## config.mk

```make
export PLATFORM = ihp-sg13g2
export DESIGN_NAME = clkdiv_multi_flat
export DESIGN_NICKNAME = d
export VERILOG_FILES = /design/src/rtl/clkdiv_pkg.sv /design/src/rtl/clkdiv_multi_if.sv /design/src/rtl/clkdiv_chan.sv /design/src/rtl/clkdiv_multi.sv /design/src/flat_wrapper.sv
export SDC_FILE = /design/constraint.sdc
export NUM_CORES = 1
export LEC_CHECK = 0
export BUFFER_PORTS_ARGS = -buffer_cell sg13g2_buf_2
export CELL_PAD_IN_SITES_DETAIL_PLACEMENT = 0
export CELL_PAD_IN_SITES_GLOBAL_PLACEMENT = 2
export CORE_MARGIN = 24
export CORE_UTILIZATION = 35
export CTS_BUF_LIST = sg13g2_buf_2 sg13g2_buf_4 sg13g2_buf_8
export CTS_CLUSTER_DIAMETER = 80
export DETAILED_ROUTE_END_ITERATION = 12
export GPL_TIMING_DRIVEN = 0
export PLACE_DENSITY_LB_ADDON = 0.1
export SYNTH_ARGS = -nofsm -noshare
export SYNTH_HDL_FRONTEND = slang
export SYNTH_SLANG_ARGS = --single-unit
```

## constraint.sdc

```tcl
create_clock -name CLK -period 1 [get_ports CLK]
set_input_delay 0.2 -clock CLK [delete_from_list [all_inputs] [get_ports CLK]]
set_output_delay 0.2 -clock CLK [all_outputs]
set_load 0.005 [all_outputs]
```

## src/rtl/clkdiv_pkg.sv

```systemverilog
// clkdiv_pkg: shared mode encodings, defaults and limits for the multi-channel clock divider
package clkdiv_pkg;
  typedef enum logic {
    MODE_TOGGLE = 1'b0,
    MODE_PULSE  = 1'b1
  } mode_e;
  localparam int MAX_CHANNELS = 8;
  localparam int DEF_WIDTH = 5;
  localparam int DEF_RST_DIV = 0;
  localparam bit DEF_RST_MODE = 1'b0;
  function automatic logic is_boundary(mode_e m, logic out);
    return m == MODE_PULSE || out;
  endfunction
endpackage

```

## src/rtl/clkdiv_multi_if.sv

```systemverilog
// clkdiv_multi_if: control and output bundle of the multi-channel clock divider
interface clkdiv_multi_if #(
  parameter int CHANNELS = 2,
  parameter int WIDTH = clkdiv_pkg::DEF_WIDTH
);
  logic [CHANNELS*WIDTH-1:0] div;
  logic [CHANNELS-1:0] mode;
  logic [CHANNELS-1:0] div_wr;
  logic [CHANNELS-1:0] en;
  logic sync;
  logic [CHANNELS-1:0] out;
  logic [CHANNELS-1:0] tc;
  logic [CHANNELS-1:0] pend;
  modport master (output div, mode, div_wr, en, sync, input out, tc, pend);
  modport slave (input div, mode, div_wr, en, sync, output out, tc, pend);
endinterface

```

## src/rtl/clkdiv_chan.sv

```systemverilog
// clkdiv_chan: one divider channel with down-counter, shadowed divisor and period-boundary update
module clkdiv_chan
  import clkdiv_pkg::*;
#(
  parameter int WIDTH = DEF_WIDTH,
  parameter int RST_DIV = DEF_RST_DIV,
  parameter bit RST_MODE = DEF_RST_MODE
) (
  input  logic CLK,
  input  logic nRST,
  input  logic [WIDTH-1:0] div,
  input  logic mode,
  input  logic div_wr,
  input  logic en,
  input  logic sync,
  output logic out,
  output logic tc,
  output logic pend
);
  localparam logic [WIDTH-1:0] RDIV = WIDTH'(RST_DIV);
  localparam mode_e RMODE = mode_e'(RST_MODE);
  logic [WIDTH-1:0] cnt, act_div, shd_div, cnt_n, act_div_n, shd_div_n;
  mode_e act_mode, shd_mode, act_mode_n, shd_mode_n;
  logic out_n, tc_n, pend_n, hit, halt, apply;
  // next state: halt (disable/sync) restarts the period, terminal count reloads, shadow lands on boundaries
  always_comb begin
    hit = cnt == '0;
    halt = !en || sync;
    apply = halt || (hit && is_boundary(act_mode, out));
    cnt_n = apply ? shd_div : hit ? act_div : cnt - WIDTH'(1);
    out_n = halt ? 1'b0 : hit ? (act_mode == MODE_PULSE || !out) : (act_mode == MODE_TOGGLE && out);
    tc_n = !halt && hit;
    act_div_n = apply ? shd_div : act_div;
    act_mode_n = apply ? shd_mode : act_mode;
    shd_div_n = div_wr ? div : shd_div;
    shd_mode_n = div_wr ? mode_e'(mode) : shd_mode;
    pend_n = div_wr || (pend && !apply);
  end
  // channel state register with synchronous active-low reset
  always_ff @(posedge CLK) begin
    if (!nRST) begin
      cnt <= RDIV;
      act_div <= RDIV;
      shd_div <= RDIV;
      act_mode <= RMODE;
      shd_mode <= RMODE;
      out <= 1'b0;
      tc <= 1'b0;
      pend <= 1'b0;
    end else begin
      cnt <= cnt_n;
      act_div <= act_div_n;
      shd_div <= shd_div_n;
      act_mode <= act_mode_n;
      shd_mode <= shd_mode_n;
      out <= out_n;
      tc <= tc_n;
      pend <= pend_n;
    end
  end
endmodule

```

## src/rtl/clkdiv_multi.sv

```systemverilog
// clkdiv_multi: multi-channel programmable clock divider with shared realign strobe
module clkdiv_multi
  import clkdiv_pkg::*;
#(
  parameter int CHANNELS = 2,
  parameter int WIDTH = DEF_WIDTH,
  parameter int RST_DIV = DEF_RST_DIV,
  parameter bit RST_MODE = DEF_RST_MODE
) (
  input logic CLK,
  input logic nRST,
  clkdiv_multi_if.slave bus
);
  for (genvar c = 0; c < CHANNELS; c++) begin : g_chan
    clkdiv_chan #(
      .WIDTH(WIDTH),
      .RST_DIV(RST_DIV),
      .RST_MODE(RST_MODE)
    ) u_chan (
      .CLK(CLK),
      .nRST(nRST),
      .div(bus.div[c*WIDTH +: WIDTH]),
      .mode(bus.mode[c]),
      .div_wr(bus.div_wr[c]),
      .en(bus.en[c]),
      .sync(bus.sync),
      .out(bus.out[c]),
      .tc(bus.tc[c]),
      .pend(bus.pend[c])
    );
  end
endmodule
```

## src/flat_wrapper.sv

```systemverilog
// flat-port wrapper written by rule: the top's interface ports become plain ports
module clkdiv_multi_flat import clkdiv_pkg::*;
#(
  parameter int CHANNELS = 2,
  parameter int WIDTH = DEF_WIDTH,
  parameter int RST_DIV = DEF_RST_DIV,
  parameter bit RST_MODE = DEF_RST_MODE
)
  (CLK, nRST, bus_div, bus_mode, bus_div_wr, bus_en, bus_sync, bus_out, bus_tc, bus_pend);
  clkdiv_multi_if #(.CHANNELS(CHANNELS), .WIDTH(WIDTH)) bus_i ();
  input logic CLK;
  input logic nRST;
  input wire logic [$bits(bus_i.div)-1:0] bus_div;
  input wire logic [$bits(bus_i.mode)-1:0] bus_mode;
  input wire logic [$bits(bus_i.div_wr)-1:0] bus_div_wr;
  input wire logic [$bits(bus_i.en)-1:0] bus_en;
  input wire logic [$bits(bus_i.sync)-1:0] bus_sync;
  output wire logic [$bits(bus_i.out)-1:0] bus_out;
  output wire logic [$bits(bus_i.tc)-1:0] bus_tc;
  output wire logic [$bits(bus_i.pend)-1:0] bus_pend;
  assign bus_i.div = bus_div;
  assign bus_i.mode = bus_mode;
  assign bus_i.div_wr = bus_div_wr;
  assign bus_i.en = bus_en;
  assign bus_i.sync = bus_sync;
  assign bus_out = bus_i.out;
  assign bus_tc = bus_i.tc;
  assign bus_pend = bus_i.pend;
  clkdiv_multi #(.CHANNELS(CHANNELS), .WIDTH(WIDTH), .RST_DIV(RST_DIV), .RST_MODE(RST_MODE)) u_core (.CLK(CLK), .nRST(nRST), .bus(bus_i));
endmodule
```

Yosys cells after proc, flatten, opt, wreduce, memory -nomap -nowiden
Cells that the tools add are included.
{ "classes": {"addsub": 2, "mux": 6, "bitwise": 3, "n_reduce_logical": 30} }
{ "op_table": {"columns": ["cell", "count"], "rows": [
  ["5-bit two-way mux", 4],
  ["5-bit zero test", 2],
  ["1-bit logical OR", 10],
  ["5-bit by 1-bit subtractor with 5-bit output (second input constant)", 2],
  ["1-bit logical AND", 8],
  ["1-bit zero test", 8],
  ["2-bit OR reduction", 2],
  ["1-bit NOT", 3],
  ["1-bit two-way mux", 2]
]} }
{ "word_totals": {"ff_bits": 40, "in_bits": 19, "output_inout_bits": 6, "word_cells": 57} }

Depth between registers and ports, before layout
Gate-level depths: netlist (run 1).
{ "depth": {"ltp_word": 6, "mapped_depth": 6, "mapped_depth_nobuf": 4} }

Cells and area by module
Synthesis (run 1) repeated with hierarchy kept, for this count alone.
{ "unflattened": {"hier_cells": 214, "hier_area_um2": 3592.5} }
{ "modules_own_cells": {"columns": ["mod", "n_inst", "cells_per_inst", "area_each_um2", "seq_area_each_um2"], "rows": [
  ["clkdiv_chan", 2, 107, 1796.3, 979.8]
]} }

Worst setup path after synthesis (run 1)
Ideal clock, no wire load.
{ "synth_timing": {"kind": "register -> register", "startpoint": "reg u_core.g_chan[0].u_chan.cnt[2]", "endpoint": "reg u_core.g_chan[0].u_chan.cnt[1]", "setup_time_ns": 0.138, "arrival_time_ns": 0.821, "t_required_ns": 0.862, "path_slack_ns": 0.041, "path_stages_with_launch": 7, "path_buffers": 2, "period_less_slack_ns": 0.959, "path_cell_list": "dfrbpq_1 or3_1 buf_4 or3_1 buf_4 and2_1 a221oi_1"} }
{ "synth_via": {"elab_chain_len": 4, "elab_cells_between_ends": 5, "classes_between": "2 x mux; 3 x reduce/logical"} }
{ "synth_rtl": {"columns": ["element", "line", "source"], "rows": [
  ["from (decl)", "clkdiv_chan.sv:22", "logic [WIDTH-1:0] cnt, act_div, shd_div, cnt_n, act_div_n, shd_div_n;"],
  ["from (signal assigned)", "clkdiv_chan.sv:51", "cnt <= cnt_n;"],
  ["5-bit zero test (*)", "clkdiv_chan.sv:27", "hit = cnt == '0;"],
  ["1-bit logical AND", "clkdiv_chan.sv:29", "apply = halt || (hit && is_boundary(act_mode, out));"],
  ["1-bit logical OR", "clkdiv_chan.sv:29", null],
  ["5-bit two-way mux (*)", "clkdiv_chan.sv:30", "cnt_n = apply ? shd_div : hit ? act_div : cnt - WIDTH'(1);"]
]} }
Mark *: on every way between the ends. The rest lies on a longest branch, timed or not.
A chain may end at the register's enable or synchronous reset.

Worst setup path after layout (run 1)
{ "layout_timing": {"startpoint": "reg u_core.g_chan[0].u_chan.cnt[3]", "endpoint": "reg u_core.g_chan[0].u_chan.act_div[0]"} }
{ "layout_via": {"elab_chain_len": 3} }
{ "layout_rtl": {"columns": ["element", "line", "source"], "rows": [
  ["5-bit zero test", "clkdiv_chan.sv:27", null],
  ["1-bit logical AND", "clkdiv_chan.sv:29", null],
  ["1-bit logical OR", "clkdiv_chan.sv:29", null],
  ["to (signal assigned)", "clkdiv_chan.sv:52", "act_div <= act_div_n;"],
  ["to (decl)", "clkdiv_chan.sv:22", null]
]} }
No other way between the ends.

==> impl_metrics.xml, run 1 <==
<?xml version="1.0" encoding="UTF-8"?>
<metrics>
  <group name="outcome">
    <metric name="status" unit="">finished, violations left</metric>
    <metric name="violations" unit="">negative setup slack</metric>
  </group>
  <group name="clock_network">
    <metric name="clkLatencyLatePin" unit="ns">0.23</metric>
    <metric name="cts.sinks" unit="">40</metric>
    <metric name="h_tree_levels" unit="">3</metric>
    <metric name="clockRootBuffer" unit="">sg13g2_buf_4</metric>
    <metric name="clkTransAtPathRegs" unit="ns">0.04</metric>
    <metric name="cts_inserted_buffers" unit="">9</metric>
    <metric name="cts_tree" unit="">built</metric>
    <metric name="clockBufferDepth" unit="">2</metric>
  </group>
  <group name="place">
    <metric name="placed_cell_area" unit="um2">4150</metric>
    <metric name="gp_congestion" unit="">0.477</metric>
    <metric name="dp_hpwl" unit="um">5130</metric>
    <metric name="numPortBuffers" unit="">24</metric>
  </group>
  <group name="worst_setup_path">
    <metric name="worst_setup_path_startpoint" unit="">u_core.g_chan[0].u_chan.cnt[3]</metric>
    <metric name="critical_path.max_stage_delay" unit="ns">0.19</metric>
    <metric name="critPathRequiredTime" unit="ns">1.10</metric>
    <metric name="worst-r2r-setup-slack" unit="ns">-0.04</metric>
    <metric name="critPathCapture" unit="">u_core.g_chan[0].u_chan.act_div[0]</metric>
    <metric name="critPathKind" unit="">reg -&gt; reg</metric>
    <metric name="r2r-end" unit="">u_core.g_chan[0].u_chan.act_div[0]</metric>
    <metric name="crit_slowest_cell" unit="">sg13g2_dfrbpq_2</metric>
    <metric name="cp_num_cells" unit="">7</metric>
    <metric name="path_delay_family" unit="">simple AND/OR/NAND/NOR gates</metric>
    <metric name="cp.arrival" unit="ns">1.14</metric>
    <metric name="r2r-start" unit="">u_core.g_chan[0].u_chan.cnt[3]</metric>
    <metric name="max_fo_critical_path" unit="">4</metric>
    <metric name="cp-end-kind" unit="">flip-flop</metric>
    <metric name="worstRegToRegCells" unit="">7</metric>
    <metric name="path_cells" unit="">or3_1, buf_8, buf_16, nor3_2, buf_2, o21ai_1, o21ai_1</metric>
    <metric name="critPathLaunchType" unit="">flip-flop</metric>
    <metric name="critPathMostFrequentCell" unit="">sg13g2_o21ai_1</metric>
    <metric name="timing.critical_path.buf_inv" unit="">3</metric>
  </group>
  <group name="cells_and_area">
    <metric name="filler_cell_count" unit="">638</metric>
    <metric name="stdcell_area" unit="um2">4590</metric>
    <metric name="area_growth_syn_to_layout" unit="%">27.7</metric>
    <metric name="nNetsFinal" unit="">341</metric>
    <metric name="fraction_of_layout_instances_using_a_drive_strength_above_1" unit="%">19.7</metric>
    <metric name="n_antenna_cell" unit="">0</metric>
  </group>
  <group name="die">
    <metric name="top_level_ports" unit="">25</metric>
    <metric name="floorplan.initialDensity" unit="%">36.1</metric>
    <metric name="std_cell_rows" unit="">26</metric>
    <metric name="well_tap_count" unit="">0</metric>
    <metric name="die-height" unit="um">149</metric>
    <metric name="dieArea" unit="um2">22300</metric>
    <metric name="fp.coreArea" unit="um2">9950</metric>
    <metric name="die_w" unit="um">149</metric>
  </group>
  <group name="synth">
    <metric name="post-synth-top-area-fraction" unit="%">54.5</metric>
    <metric name="ys_seq_elements" unit="">40</metric>
    <metric name="netlist-cell-type-count" unit="">27</metric>
    <metric name="synthesis.area_per_instance" unit="um2">16.3</metric>
    <metric name="synth_area_leader_cell" unit="">sg13g2_dfrbpq_1</metric>
    <metric name="synth_area" unit="um2">3590</metric>
    <metric name="yosysSeqAreaShare" unit="%">54.5</metric>
    <metric name="synth_top_cells_by_area" unit="">sg13g2_dfrbpq_1 (55%), sg13g2_a21oi_1 (7.6%), sg13g2_nand2_1 (7.1%), sg13g2_o21ai_1 (6.3%), sg13g2_nand3_1 (2.5%)</metric>
    <metric name="synth_cells" unit="">220</metric>
    <metric name="synth_warnings" unit="">1</metric>
  </group>
  <group name="timing">
    <metric name="layout_worst_path_cycle_share" unit="%">104</metric>
    <metric name="worst_slew_margin_rel" unit="%">89.8</metric>
    <metric name="pins_over_their_fanout_limit" unit="">0</metric>
    <metric name="final-setup-viol-count" unit="">12</metric>
    <metric name="worst_clock_skew" unit="ns">0.00446</metric>
    <metric name="unrepaired_setup_endpoints_after_global_routing" unit="">yes</metric>
    <metric name="worst_pin_slew" unit="ns">0.255</metric>
    <metric name="final.min_clock_period" unit="ns">1.04</metric>
    <metric name="maxClockFrequency" unit="GHz">0.962</metric>
    <metric name="final_layout_worst_hold_slack" unit="ns">0.146</metric>
    <metric name="worst_slack" unit="ns">-0.0395</metric>
    <metric name="finalHoldViolCount" unit="">0</metric>
    <metric name="final_max_slew_viol_count" unit="">0</metric>
  </group>
  <group name="pwr">
    <metric name="power_frac_seq" unit="%">68.0</metric>
    <metric name="cell_internal_pwr" unit="uW">2790</metric>
    <metric name="p_switching" unit="uW">592</metric>
    <metric name="vdd_drop_max" unit="mV">6.11</metric>
    <metric name="power_density" unit="nW/um2">736</metric>
    <metric name="power_switching_share" unit="%">17.5</metric>
    <metric name="power_leakage" unit="uW">0.349</metric>
    <metric name="combinationalPowerShare" unit="%">11.6</metric>
    <metric name="clock_power_share" unit="%">20.3</metric>
  </group>
  <group name="global_routing">
    <metric name="first_global_vias" unit="">1843</metric>
    <metric name="grt_util_all_layers" unit="%">4.61</metric>
    <metric name="globalRoute.totalOverflow" unit="">0</metric>
    <metric name="grt_first_pass_wirelength" unit="um">11200</metric>
    <metric name="antenna_found_initial" unit="">0</metric>
    <metric name="grt_start_max_net_pins" unit="">9</metric>
  </group>
  <group name="routing">
    <metric name="dr.first_iter.drc_count" unit="">80</metric>
    <metric name="totalWireLength" unit="um">7060</metric>
    <metric name="detail_route.wirelength.metal2" unit="um">3330</metric>
    <metric name="total_vias_in_the_final_route" unit="">1725</metric>
    <metric name="detail-route-antenna-nets" unit="">0</metric>
    <metric name="drt_pass1_iterations" unit="">4</metric>
    <metric name="route.top_layer_used" unit="">Metal4</metric>
    <metric name="drc" unit="">0</metric>
    <metric name="wire_per_inst" unit="um">22.0</metric>
    <metric name="wl_metal4" unit="um">29</metric>
    <metric name="metal3_length" unit="um">3700</metric>
    <metric name="viasPerCell" unit="">5.39</metric>
  </group>
  <group name="flow_run">
    <metric name="maxCapViolations" unit="">0</metric>
  </group>
  <group name="min_path">
    <metric name="hold_path_startpoint" unit="">bus_div[4]</metric>
    <metric name="worst_hold_path_type" unit="">in -&gt; reg</metric>
  </group>
</metrics>
sequential cells by signal, indices dropped and copies added, names as in the netlist:
register / flops
u_core.g_chan.u_chan.act_div: 10
u_core.g_chan.u_chan.act_mode: 2
u_core.g_chan.u_chan.cnt: 10
u_core.g_chan.u_chan.out: 2
u_core.g_chan.u_chan.pend: 2
u_core.g_chan.u_chan.shd_div: 10
u_core.g_chan.u_chan.shd_mode: 2
u_core.g_chan.u_chan.tc: 2
area by class of cell:
class / instances / area, um2 / share of cell area, %
flip-flops and latches: 40 / 1970 / 42.9
multi-input cells: 158 / 1510 / 32.9
repair buffers: 53 / 539 / 11.7
tie cells: 40 / 290 / 6.33
clock buffers: 9 / 131 / 2.85
plain buffers: 14 / 120 / 2.61
inverters: 6 / 32.7 / 0.712
routing by layer:
layer,vias up,GRT usage [%]
Metal3,8,8.64
Metal5,-,0
Metal1,950,-
Metal2,767,9.90
Metal4,0,0
tightest hold or removal path: stages:
cell,delay (ns)
sg13g2_buf_2,0.06
sg13g2_nand2_1,0.03
sg13g2_a21oi_1,0.05
synth_stat cells:
master           count
sg13g2_nand2b_1      6
sg13g2_dfrbpq_1     40
sg13g2_nor2b_1       4
sg13g2_a221oi_1      2
sg13g2_buf_2         1
sg13g2_nor4_1        2
sg13g2_mux2_1        3
sg13g2_or3_1         5
sg13g2_or2_2         1
sg13g2_and4_1        1
sg13g2_o21ai_1      25
sg13g2_or2_1         2
sg13g2_nor3_2        2
sg13g2_buf_1        12
sg13g2_a21o_1        1
sg13g2_nand3_1      10
sg13g2_nand2_1      35
sg13g2_xnor2_1       3
sg13g2_nor3_1        9
sg13g2_tiehi         1
sg13g2_nor2_1        8
sg13g2_buf_4         2
sg13g2_and2_1        7
sg13g2_and4_2        1
sg13g2_inv_1         6
sg13g2_a21oi_1      30
sg13g2_nand3b_1      1
per-stage QoR:
| step | TNS [ns] | util [%] | power, uW | worst slack [ns] | cells |
|---|---|---|---|---|---|
| floorplan | 0 | - | 2530 | 0.0411 | 259 |
| global placement | -0.764 | 41.1 | 2620 | -0.106 | 283 |
| detailed placement | -5.40 | 41.7 | 2630 | -0.292 | 291 |
| CTS | -0.288 | 44.9 | 3380 | -0.0492 | 309 |
| global route | -1.13 | 46.1 | 3520 | -0.126 | 320 |
| finish | -0.271 | 46.1 | 3380 | -0.0395 | 320 |
kinds of logic after synthesis:
kind of cell / count (synthesis) / synth area share (%)
other: 1 / 0.202
multiplexers: 3 / 1.52
AND/OR/NAND/NOR: 94 / 23.1
buffers and inverters: 21 / 4.39
flip-flops: 40 / 54.5
XOR/XNOR: 3 / 1.21
AO/OA/AOI/OAI: 58 / 15.1
cell usage in the layout, fill, tap and decap left out, types with 2 or more instances in the layout:
cell	instances
sg13g2_nor2_1	6
sg13g2_a21oi_2	2
sg13g2_buf_2	30
sg13g2_dfrbpq_1	35
sg13g2_nor3_2	4
sg13g2_or3_1	5
sg13g2_buf_4	11
sg13g2_mux2_1	3
sg13g2_nor3_1	7
sg13g2_nand2b_1	6
sg13g2_tiehi	40
sg13g2_nand3_1	10
sg13g2_o21ai_1	25
sg13g2_a21oi_1	28
sg13g2_xnor2_1	3
sg13g2_nand2_1	33
sg13g2_buf_8	4
sg13g2_dfrbpq_2	5
sg13g2_nor2_2	2
sg13g2_nand2_2	2
sg13g2_buf_1	30
sg13g2_or2_1	2
sg13g2_a221oi_1	2
sg13g2_nor2b_1	4
sg13g2_nor4_1	2
sg13g2_inv_1	6
sg13g2_and2_1	7
power by group through the flow:
stage          Clock [uW]  Sequential, uW  Combinational (uW)
2_1_floorplan           0            2300                 221
3_3_place_gp            0            2320                 304
3_5_place_dp            0            2320                 314
4_1_cts               717            2300                 367
5_1_grt               773            2300                 438
6_report              687            2300                 392
repair_timing:
action,CTS,global route
pin swaps,14,13
setup endpoints to repair,18,33
resized for setup,19,8
hold buffers,0,0
setup buffers,10,11
worst min path at each step:
stage | to | slack [ns] | depth (start not counted)
floorplan | u_core.g_chan[0].u_chan.act_div[2] | 0.27 | 2
global placement | u_core.g_chan[0].u_chan.act_div[2] | 0.29 | 2
detailed placement | u_core.g_chan[1].u_chan.act_div[2] | 0.29 | 2
CTS | u_core.g_chan[0].u_chan.shd_div[4] | 0.13 | 3
global route | u_core.g_chan[0].u_chan.shd_mode | 0.13 | 3
finish | u_core.g_chan[0].u_chan.shd_div[4] | 0.15 | 3
(Power assumes the default switching activity.)
==> inputs of run 2 (changes only) <==
Settings changed: CTS_BUF_LIST sg13g2_buf_2 sg13g2_buf_4 sg13g2_buf_8 to sg13g2_buf_16, GPL_TIMING_DRIVEN 0 to unset.
==> run 2 against run 1 <==
The run now ends clean. Combinational power fell by 10%. Core utilization grew 1.7 points. First-iteration DRC count fell by 23%. Sequential power about the same. Via count is 4.6% lower. Sequential share of layout area decreased by 1.6 points. Clock skew decreased by 0.0028 ns. Critical path depth down 3. Non-clock buffer count decreased by 4. Clock power rose to 2.6 times the previous value. Power is 32% higher. Critical path type unchanged. Critical endpoint is now u_core.g_chan[0].u_chan.cnt[1].
==> impl_metrics.xml, run 2 (synthesis results as in run 1) <==
<?xml version="1.0" encoding="UTF-8"?>
<metrics>
  <group name="outcome">
    <metric name="status" unit="">completed</metric>
  </group>
  <group name="worst_setup_path">
    <metric name="critPathRequiredTime" unit="ns">1.01</metric>
    <metric name="cp-end-kind" unit="">flip-flop</metric>
    <metric name="max_fo_critical_path" unit="">5</metric>
    <metric name="critPathKind" unit="">reg -&gt; reg</metric>
    <metric name="cp.arrival" unit="ns">1.00</metric>
    <metric name="critPathLaunchType" unit="">flip-flop</metric>
  </group>
  <group name="clock_network">
    <metric name="clkTransAtPathRegs" unit="ns">0.02</metric>
    <metric name="clockRootBuffer" unit="">sg13g2_buf_16</metric>
    <metric name="h_tree_levels" unit="">3</metric>
    <metric name="cts.sinks" unit="">40</metric>
    <metric name="cts_inserted_buffers" unit="">9</metric>
    <metric name="cts-hold-fix-buffers" unit="">0</metric>
    <metric name="cts_tree" unit="">built</metric>
    <metric name="clockBufferDepth" unit="">2</metric>
    <metric name="clkLatencyLatePin" unit="ns">0.16</metric>
  </group>
  <group name="global_routing">
    <metric name="grt_first_pass_wirelength" unit="um">10400</metric>
    <metric name="grt_start_max_net_pins" unit="">9</metric>
    <metric name="globalRoute.totalOverflow" unit="">0</metric>
    <metric name="first_global_vias" unit="">1845</metric>
    <metric name="antenna_found_initial" unit="">0</metric>
    <metric name="grt_util_all_layers" unit="%">4.26</metric>
  </group>
  <group name="cells_and_area">
    <metric name="n_antenna_cell" unit="">0</metric>
    <metric name="multiInputGateArea" unit="um2">1510</metric>
    <metric name="biggestRegsByFlops" unit="">u_core.g_chan.u_chan.act_div (10), u_core.g_chan.u_chan.cnt (10), u_core.g_chan.u_chan.shd_div (10)</metric>
    <metric name="final_common_cell" unit="">sg13g2_tiehi</metric>
    <metric name="area_growth_syn_to_layout" unit="%">32.6</metric>
    <metric name="final-seq-area" unit="um2">1970</metric>
    <metric name="layout_common_cells" unit="">sg13g2_tiehi (40), sg13g2_dfrbpq_1 (37), sg13g2_nand2_1 (34)</metric>
    <metric name="nNetsFinal" unit="">337</metric>
    <metric name="filler_cell_count" unit="">616</metric>
    <metric name="fraction_of_layout_instances_using_a_drive_strength_above_1" unit="%">18.0</metric>
    <metric name="stdcell_area" unit="um2">4760</metric>
    <metric name="finalCoreUtilization" unit="%">47.8</metric>
  </group>
  <group name="die">
    <metric name="floorplan.initialDensity" unit="%">36.1</metric>
    <metric name="std_cell_rows" unit="">26</metric>
    <metric name="well_tap_count" unit="">0</metric>
    <metric name="top_level_ports" unit="">25</metric>
    <metric name="dieArea" unit="um2">22300</metric>
    <metric name="die_w" unit="um">149</metric>
    <metric name="die-height" unit="um">149</metric>
    <metric name="fp.coreArea" unit="um2">9950</metric>
  </group>
  <group name="place">
    <metric name="placed_cell_area" unit="um2">4250</metric>
    <metric name="numPortBuffers" unit="">24</metric>
    <metric name="dp_hpwl" unit="um">5030</metric>
    <metric name="gp_congestion" unit="">0.489</metric>
  </group>
  <group name="timing">
    <metric name="final_layout_worst_hold_slack" unit="ns">0.210</metric>
    <metric name="layout_worst_path_cycle_share" unit="%">98.9</metric>
    <metric name="worst_slew_margin_rel" unit="%">90.9</metric>
    <metric name="unrepaired_setup_endpoints_after_global_routing" unit="">yes</metric>
    <metric name="worst_pin_slew" unit="ns">0.228</metric>
    <metric name="pins_over_their_fanout_limit" unit="">0</metric>
    <metric name="final.min_clock_period" unit="ns">0.989</metric>
    <metric name="maxClockFrequency" unit="GHz">1.01</metric>
    <metric name="worst_clock_skew" unit="ns">0.00170</metric>
    <metric name="finalHoldViolCount" unit="">0</metric>
    <metric name="final-setup-viol-count" unit="">0</metric>
    <metric name="final_max_slew_viol_count" unit="">0</metric>
  </group>
  <group name="routing">
    <metric name="wire_per_inst" unit="um">20.4</metric>
    <metric name="detail-route-antenna-nets" unit="">0</metric>
    <metric name="viasPerCell" unit="">5.21</metric>
    <metric name="dr.first_iter.drc_count" unit="">62</metric>
    <metric name="drt_pass1_iterations" unit="">4</metric>
    <metric name="totalWireLength" unit="um">6440</metric>
    <metric name="drc" unit="">0</metric>
    <metric name="total_vias_in_the_final_route" unit="">1646</metric>
  </group>
  <group name="pwr">
    <metric name="combinationalPowerShare" unit="%">7.9</metric>
    <metric name="vdd_drop_max" unit="mV">11.4</metric>
    <metric name="power_frac_seq" unit="%">51.7</metric>
    <metric name="power_leakage" unit="uW">0.347</metric>
    <metric name="p_switching" unit="uW">719</metric>
    <metric name="power_switching_share" unit="%">16.1</metric>
    <metric name="power_density" unit="nW/um2">936</metric>
    <metric name="total_power" unit="uW">4460</metric>
    <metric name="clock_power_share" unit="%">40.5</metric>
    <metric name="cell_internal_pwr" unit="uW">3740</metric>
  </group>
  <group name="min_path">
    <metric name="worst_hold_path_type" unit="">in -&gt; reg</metric>
  </group>
  <group name="flow_run">
    <metric name="maxCapViolations" unit="">0</metric>
  </group>
</metrics>
==> run 2: what timing repair did <==
action	CTS	global route
setup endpoints to repair	2	17
resized for setup	1	15
pin swaps	3	9
setup buffers	1	3
==> run 2: layout make-up <==
class	instances	share of cell area, %
timing repair buffer	63	11.7
multi-input combinational	158	31.7
clock buffer	9	8.57
inverter	6	0.686
sequential	40	41.3
tie	40	6.10
==> run 2: layer usage <==
metal | GRT usage [%] | vias up | wire [um]
Metal1 | - | 936 | -
Metal2 | 8.98 | 704 | 2980
Metal4 | 0 | 0 | 6
Metal3 | 8.11 | 6 | 3450
Metal5 | 0 | - | 0
==> run 2: critical path: stages (launching register included) <==
cell,delay [ns]
sg13g2_dfrbpq_2,0.19
sg13g2_or3_1,0.20
sg13g2_or3_2,0.24
sg13g2_and2_1,0.09
sg13g2_a221oi_1,0.12
==> run 2: path summary, 6_finish.rpt <==
path	from	to	slack, ns	depth (start not counted)
worst min register to register	u_core.g_chan[0].u_chan.act_div[2]	u_core.g_chan[0].u_chan.act_div[2]	0.30	2
worst min-delay path	bus_div[4]	u_core.g_chan[0].u_chan.shd_div[4]	0.21	3
worst max register to register	u_core.g_chan[0].u_chan.cnt[2]	u_core.g_chan[0].u_chan.cnt[1]	0.01	4
worst max-delay path	u_core.g_chan[0].u_chan.cnt[2]	u_core.g_chan[0].u_chan.cnt[1]	0.01	4
==> run 2: stage by stage <==
step,instances,worst slack [ns],setup TNS (ns)
floorplan,259,0.0411,0
global placement,303,-0.00233,-0.00233
detailed placement,303,0.00107,0
CTS,313,0.000981,0
global route,316,-0.0347,-0.0972
finish,316,0.0112,0
==> run 2: power groups by stage <==
stage	clock network [uW]	registers (uW)	logic, uW
after detailed placement	0	2310	331
after global placement	0	2310	330
after global routing	1910	2310	399
final	1800	2300	351
after CTS	1850	2300	336
after floorplan	0	2300	221
==> inputs of run 3 (changes only) <==
Settings changed: MAX_ROUTING_LAYER set to Metal4.
==> run 3 against run 2 <==
Power about the same. Core utilization unchanged. Clock power about the same. First-iteration DRC count decreased by 8.1%. Sequential cell count unchanged. Combinational power about the same. Fmax decreased by 0.24%. Largest cell class unchanged.
==> impl_metrics.xml, run 3 (synthesis results as in run 1) <==
<?xml version="1.0" encoding="UTF-8"?>
<metrics>
  <group name="global_routing">
    <metric name="antenna_found_initial" unit="">0</metric>
    <metric name="grt_first_pass_wirelength" unit="um">10400</metric>
    <metric name="first_global_vias" unit="">1862</metric>
    <metric name="globalRoute.totalOverflow" unit="">0</metric>
    <metric name="grt_start_max_net_pins" unit="">9</metric>
    <metric name="grt_util_all_layers" unit="%">5.93</metric>
  </group>
  <group name="cells_and_area">
    <metric name="fraction_of_layout_instances_using_a_drive_strength_above_1" unit="%">18.0</metric>
    <metric name="biggestRegsByFlops" unit="">u_core.g_chan.u_chan.act_div (10), u_core.g_chan.u_chan.cnt (10), u_core.g_chan.u_chan.shd_div (10)</metric>
    <metric name="nNetsFinal" unit="">337</metric>
    <metric name="area_growth_syn_to_layout" unit="%">32.6</metric>
    <metric name="n_antenna_cell" unit="">0</metric>
    <metric name="final_common_cell" unit="">sg13g2_tiehi</metric>
    <metric name="filler_cell_count" unit="">616</metric>
    <metric name="layout_common_cells" unit="">sg13g2_tiehi (40), sg13g2_dfrbpq_1 (37), sg13g2_nand2_1 (34)</metric>
  </group>
  <group name="die">
    <metric name="fp.coreArea" unit="um2">9950</metric>
    <metric name="well_tap_count" unit="">0</metric>
    <metric name="floorplan.initialDensity" unit="%">36.1</metric>
    <metric name="dieArea" unit="um2">22300</metric>
    <metric name="die-height" unit="um">149</metric>
    <metric name="std_cell_rows" unit="">26</metric>
    <metric name="top_level_ports" unit="">25</metric>
    <metric name="die_w" unit="um">149</metric>
  </group>
  <group name="clock_network">
    <metric name="cts.sinks" unit="">40</metric>
    <metric name="clockRootBuffer" unit="">sg13g2_buf_16</metric>
    <metric name="clkTransAtPathRegs" unit="ns">0.02</metric>
    <metric name="h_tree_levels" unit="">3</metric>
    <metric name="clockBufferDepth" unit="">2</metric>
    <metric name="clkLatencyLatePin" unit="ns">0.16</metric>
    <metric name="cts-hold-fix-buffers" unit="">0</metric>
    <metric name="cts_tree" unit="">built</metric>
    <metric name="cts_inserted_buffers" unit="">9</metric>
  </group>
  <group name="place">
    <metric name="dp_hpwl" unit="um">5030</metric>
    <metric name="post-place-ws" unit="ns">0.00107</metric>
    <metric name="gp_congestion" unit="">0.601</metric>
    <metric name="numPortBuffers" unit="">24</metric>
  </group>
  <group name="routing">
    <metric name="wl_metal4" unit="um">4</metric>
    <metric name="metal3_length" unit="um">3460</metric>
    <metric name="dr.first_iter.drc_count" unit="">57</metric>
    <metric name="drc" unit="">0</metric>
    <metric name="wire_per_inst" unit="um">20.3</metric>
    <metric name="detail_route.wirelength.metal2" unit="um">2950</metric>
    <metric name="route.top_layer_used" unit="">Metal4</metric>
    <metric name="drt_pass1_iterations" unit="">4</metric>
    <metric name="detail-route-antenna-nets" unit="">0</metric>
    <metric name="total_vias_in_the_final_route" unit="">1639</metric>
    <metric name="totalWireLength" unit="um">6420</metric>
    <metric name="viasPerCell" unit="">5.19</metric>
  </group>
  <group name="worst_setup_path">
    <metric name="r2r-start" unit="">u_core.g_chan[0].u_chan.cnt[2]</metric>
    <metric name="worst-r2r-setup-slack" unit="ns">0.009</metric>
    <metric name="worstRegToRegCells" unit="">4</metric>
    <metric name="critPathLaunchType" unit="">flip-flop</metric>
    <metric name="max_fo_critical_path" unit="">5</metric>
    <metric name="cp-end-kind" unit="">flip-flop</metric>
    <metric name="critPathRequiredTime" unit="ns">1.01</metric>
    <metric name="critPathKind" unit="">reg -&gt; reg</metric>
    <metric name="cp.arrival" unit="ns">1.00</metric>
    <metric name="r2r-end" unit="">u_core.g_chan[0].u_chan.cnt[1]</metric>
  </group>
  <group name="timing">
    <metric name="unrepaired_setup_endpoints_after_global_routing" unit="">yes</metric>
    <metric name="worst_clock_skew" unit="ns">0.00136</metric>
    <metric name="final_layout_worst_hold_slack" unit="ns">0.211</metric>
    <metric name="final_max_slew_viol_count" unit="">0</metric>
    <metric name="worst_slew_margin_rel" unit="%">90.9</metric>
    <metric name="final-setup-viol-count" unit="">0</metric>
    <metric name="pins_over_their_fanout_limit" unit="">0</metric>
    <metric name="worst_pin_slew" unit="ns">0.228</metric>
    <metric name="maxClockFrequency" unit="GHz">1.01</metric>
    <metric name="finalHoldViolCount" unit="">0</metric>
    <metric name="layout_worst_path_cycle_share" unit="%">99.1</metric>
    <metric name="final.min_clock_period" unit="ns">0.991</metric>
    <metric name="worst_slack" unit="ns">0.00885</metric>
  </group>
  <group name="min_path">
    <metric name="hold-path-cell-count" unit="">3</metric>
    <metric name="hold_path_startpoint" unit="">bus_div[4]</metric>
    <metric name="worst_hold_path.endpoint" unit="">u_core.g_chan[0].u_chan.shd_div[4]</metric>
    <metric name="worst_hold_path_type" unit="">in -&gt; reg</metric>
  </group>
  <group name="pwr">
    <metric name="vdd_drop_max" unit="mV">11.5</metric>
    <metric name="power_density" unit="nW/um2">936</metric>
    <metric name="total_power" unit="uW">4460</metric>
    <metric name="power_leakage" unit="uW">0.347</metric>
  </group>
  <group name="flow_run">
    <metric name="maxCapViolations" unit="">0</metric>
  </group>
  <group name="outcome">
    <metric name="status" unit="">completed</metric>
  </group>
</metrics>
## run 3: critical path, stage by stage (launching register included)
cell	delay [ns]
sg13g2_dfrbpq_2	0.19
sg13g2_or3_1	0.20
sg13g2_or3_2	0.24
sg13g2_and2_1	0.09
sg13g2_a221oi_1	0.12
## run 3: routing by layer
layer | vias to the layer above | track usage [%]
Metal1 | 938 | -
Metal2 | 697 | 9.08
Metal3 | 4 | 8.06
Metal4 | 0 | 0
Metal5 | - | -
## run 3: final cells by class
class                           instances  area (um2)  share of cell area, %
Timing Repair Buffer                   63         559                   11.7
Clock buffer                            9         408                   8.57
Multi-Input combinational cell        158        1510                   31.7
Sequential cell                        40        1970                   41.3
Inverter                                6        32.7                  0.686
Tie cell                               40         290                   6.10
## run 3: worst max path at each step
stage	startpoint	endpoint	slack [ns]	depth (start not counted)
4_1_cts	u_core.g_chan[0].u_chan.cnt[2]	u_core.g_chan[0].u_chan.cnt[1]	0.001	4
2_1_floorplan	u_core.g_chan[0].u_chan.cnt[2]	u_core.g_chan[0].u_chan.cnt[1]	0.04	6
5_1_grt	u_core.g_chan[0].u_chan.cnt[2]	u_core.g_chan[0].u_chan.cnt[1]	-0.03	4
3_5_place_dp	u_core.g_chan[1].u_chan.cnt[2]	u_core.g_chan[1].u_chan.cnt[1]	0.001	5
3_3_place_gp	u_core.g_chan[0].u_chan.cnt[2]	u_core.g_chan[0].u_chan.cnt[3]	-0.002	5
6_report	u_core.g_chan[0].u_chan.cnt[2]	u_core.g_chan[0].u_chan.cnt[1]	0.009	4
## run 3: what timing repair did
action                                  CTS  global route
pin swaps                                 3             9
endpoints found under the setup margin    2            17
setup buffers                             1             3
gates resized for setup                   1            15
## run 3: where the power goes
group          switching, uW  internal [uW]  total (uW)
Combinational            184            166         350
Sequential              34.4           2270        2300
Clock                    502           1300        1810
Total                    720           3740        4460
## run 3: through the flow
stage | TNS [ns] | instances | util [%] | area, um2
6_report | 0 | 316 | 47.8 | 4760
5_1_grt | -0.0989 | 316 | 47.8 | 4760
4_1_cts | 0 | 313 | 47.0 | 4680
3_5_place_dp | 0 | 303 | 42.7 | 4250
3_3_place_gp | -0.00233 | 303 | 42.7 | 4250
2_1_floorplan | 0 | 259 | - | 3880
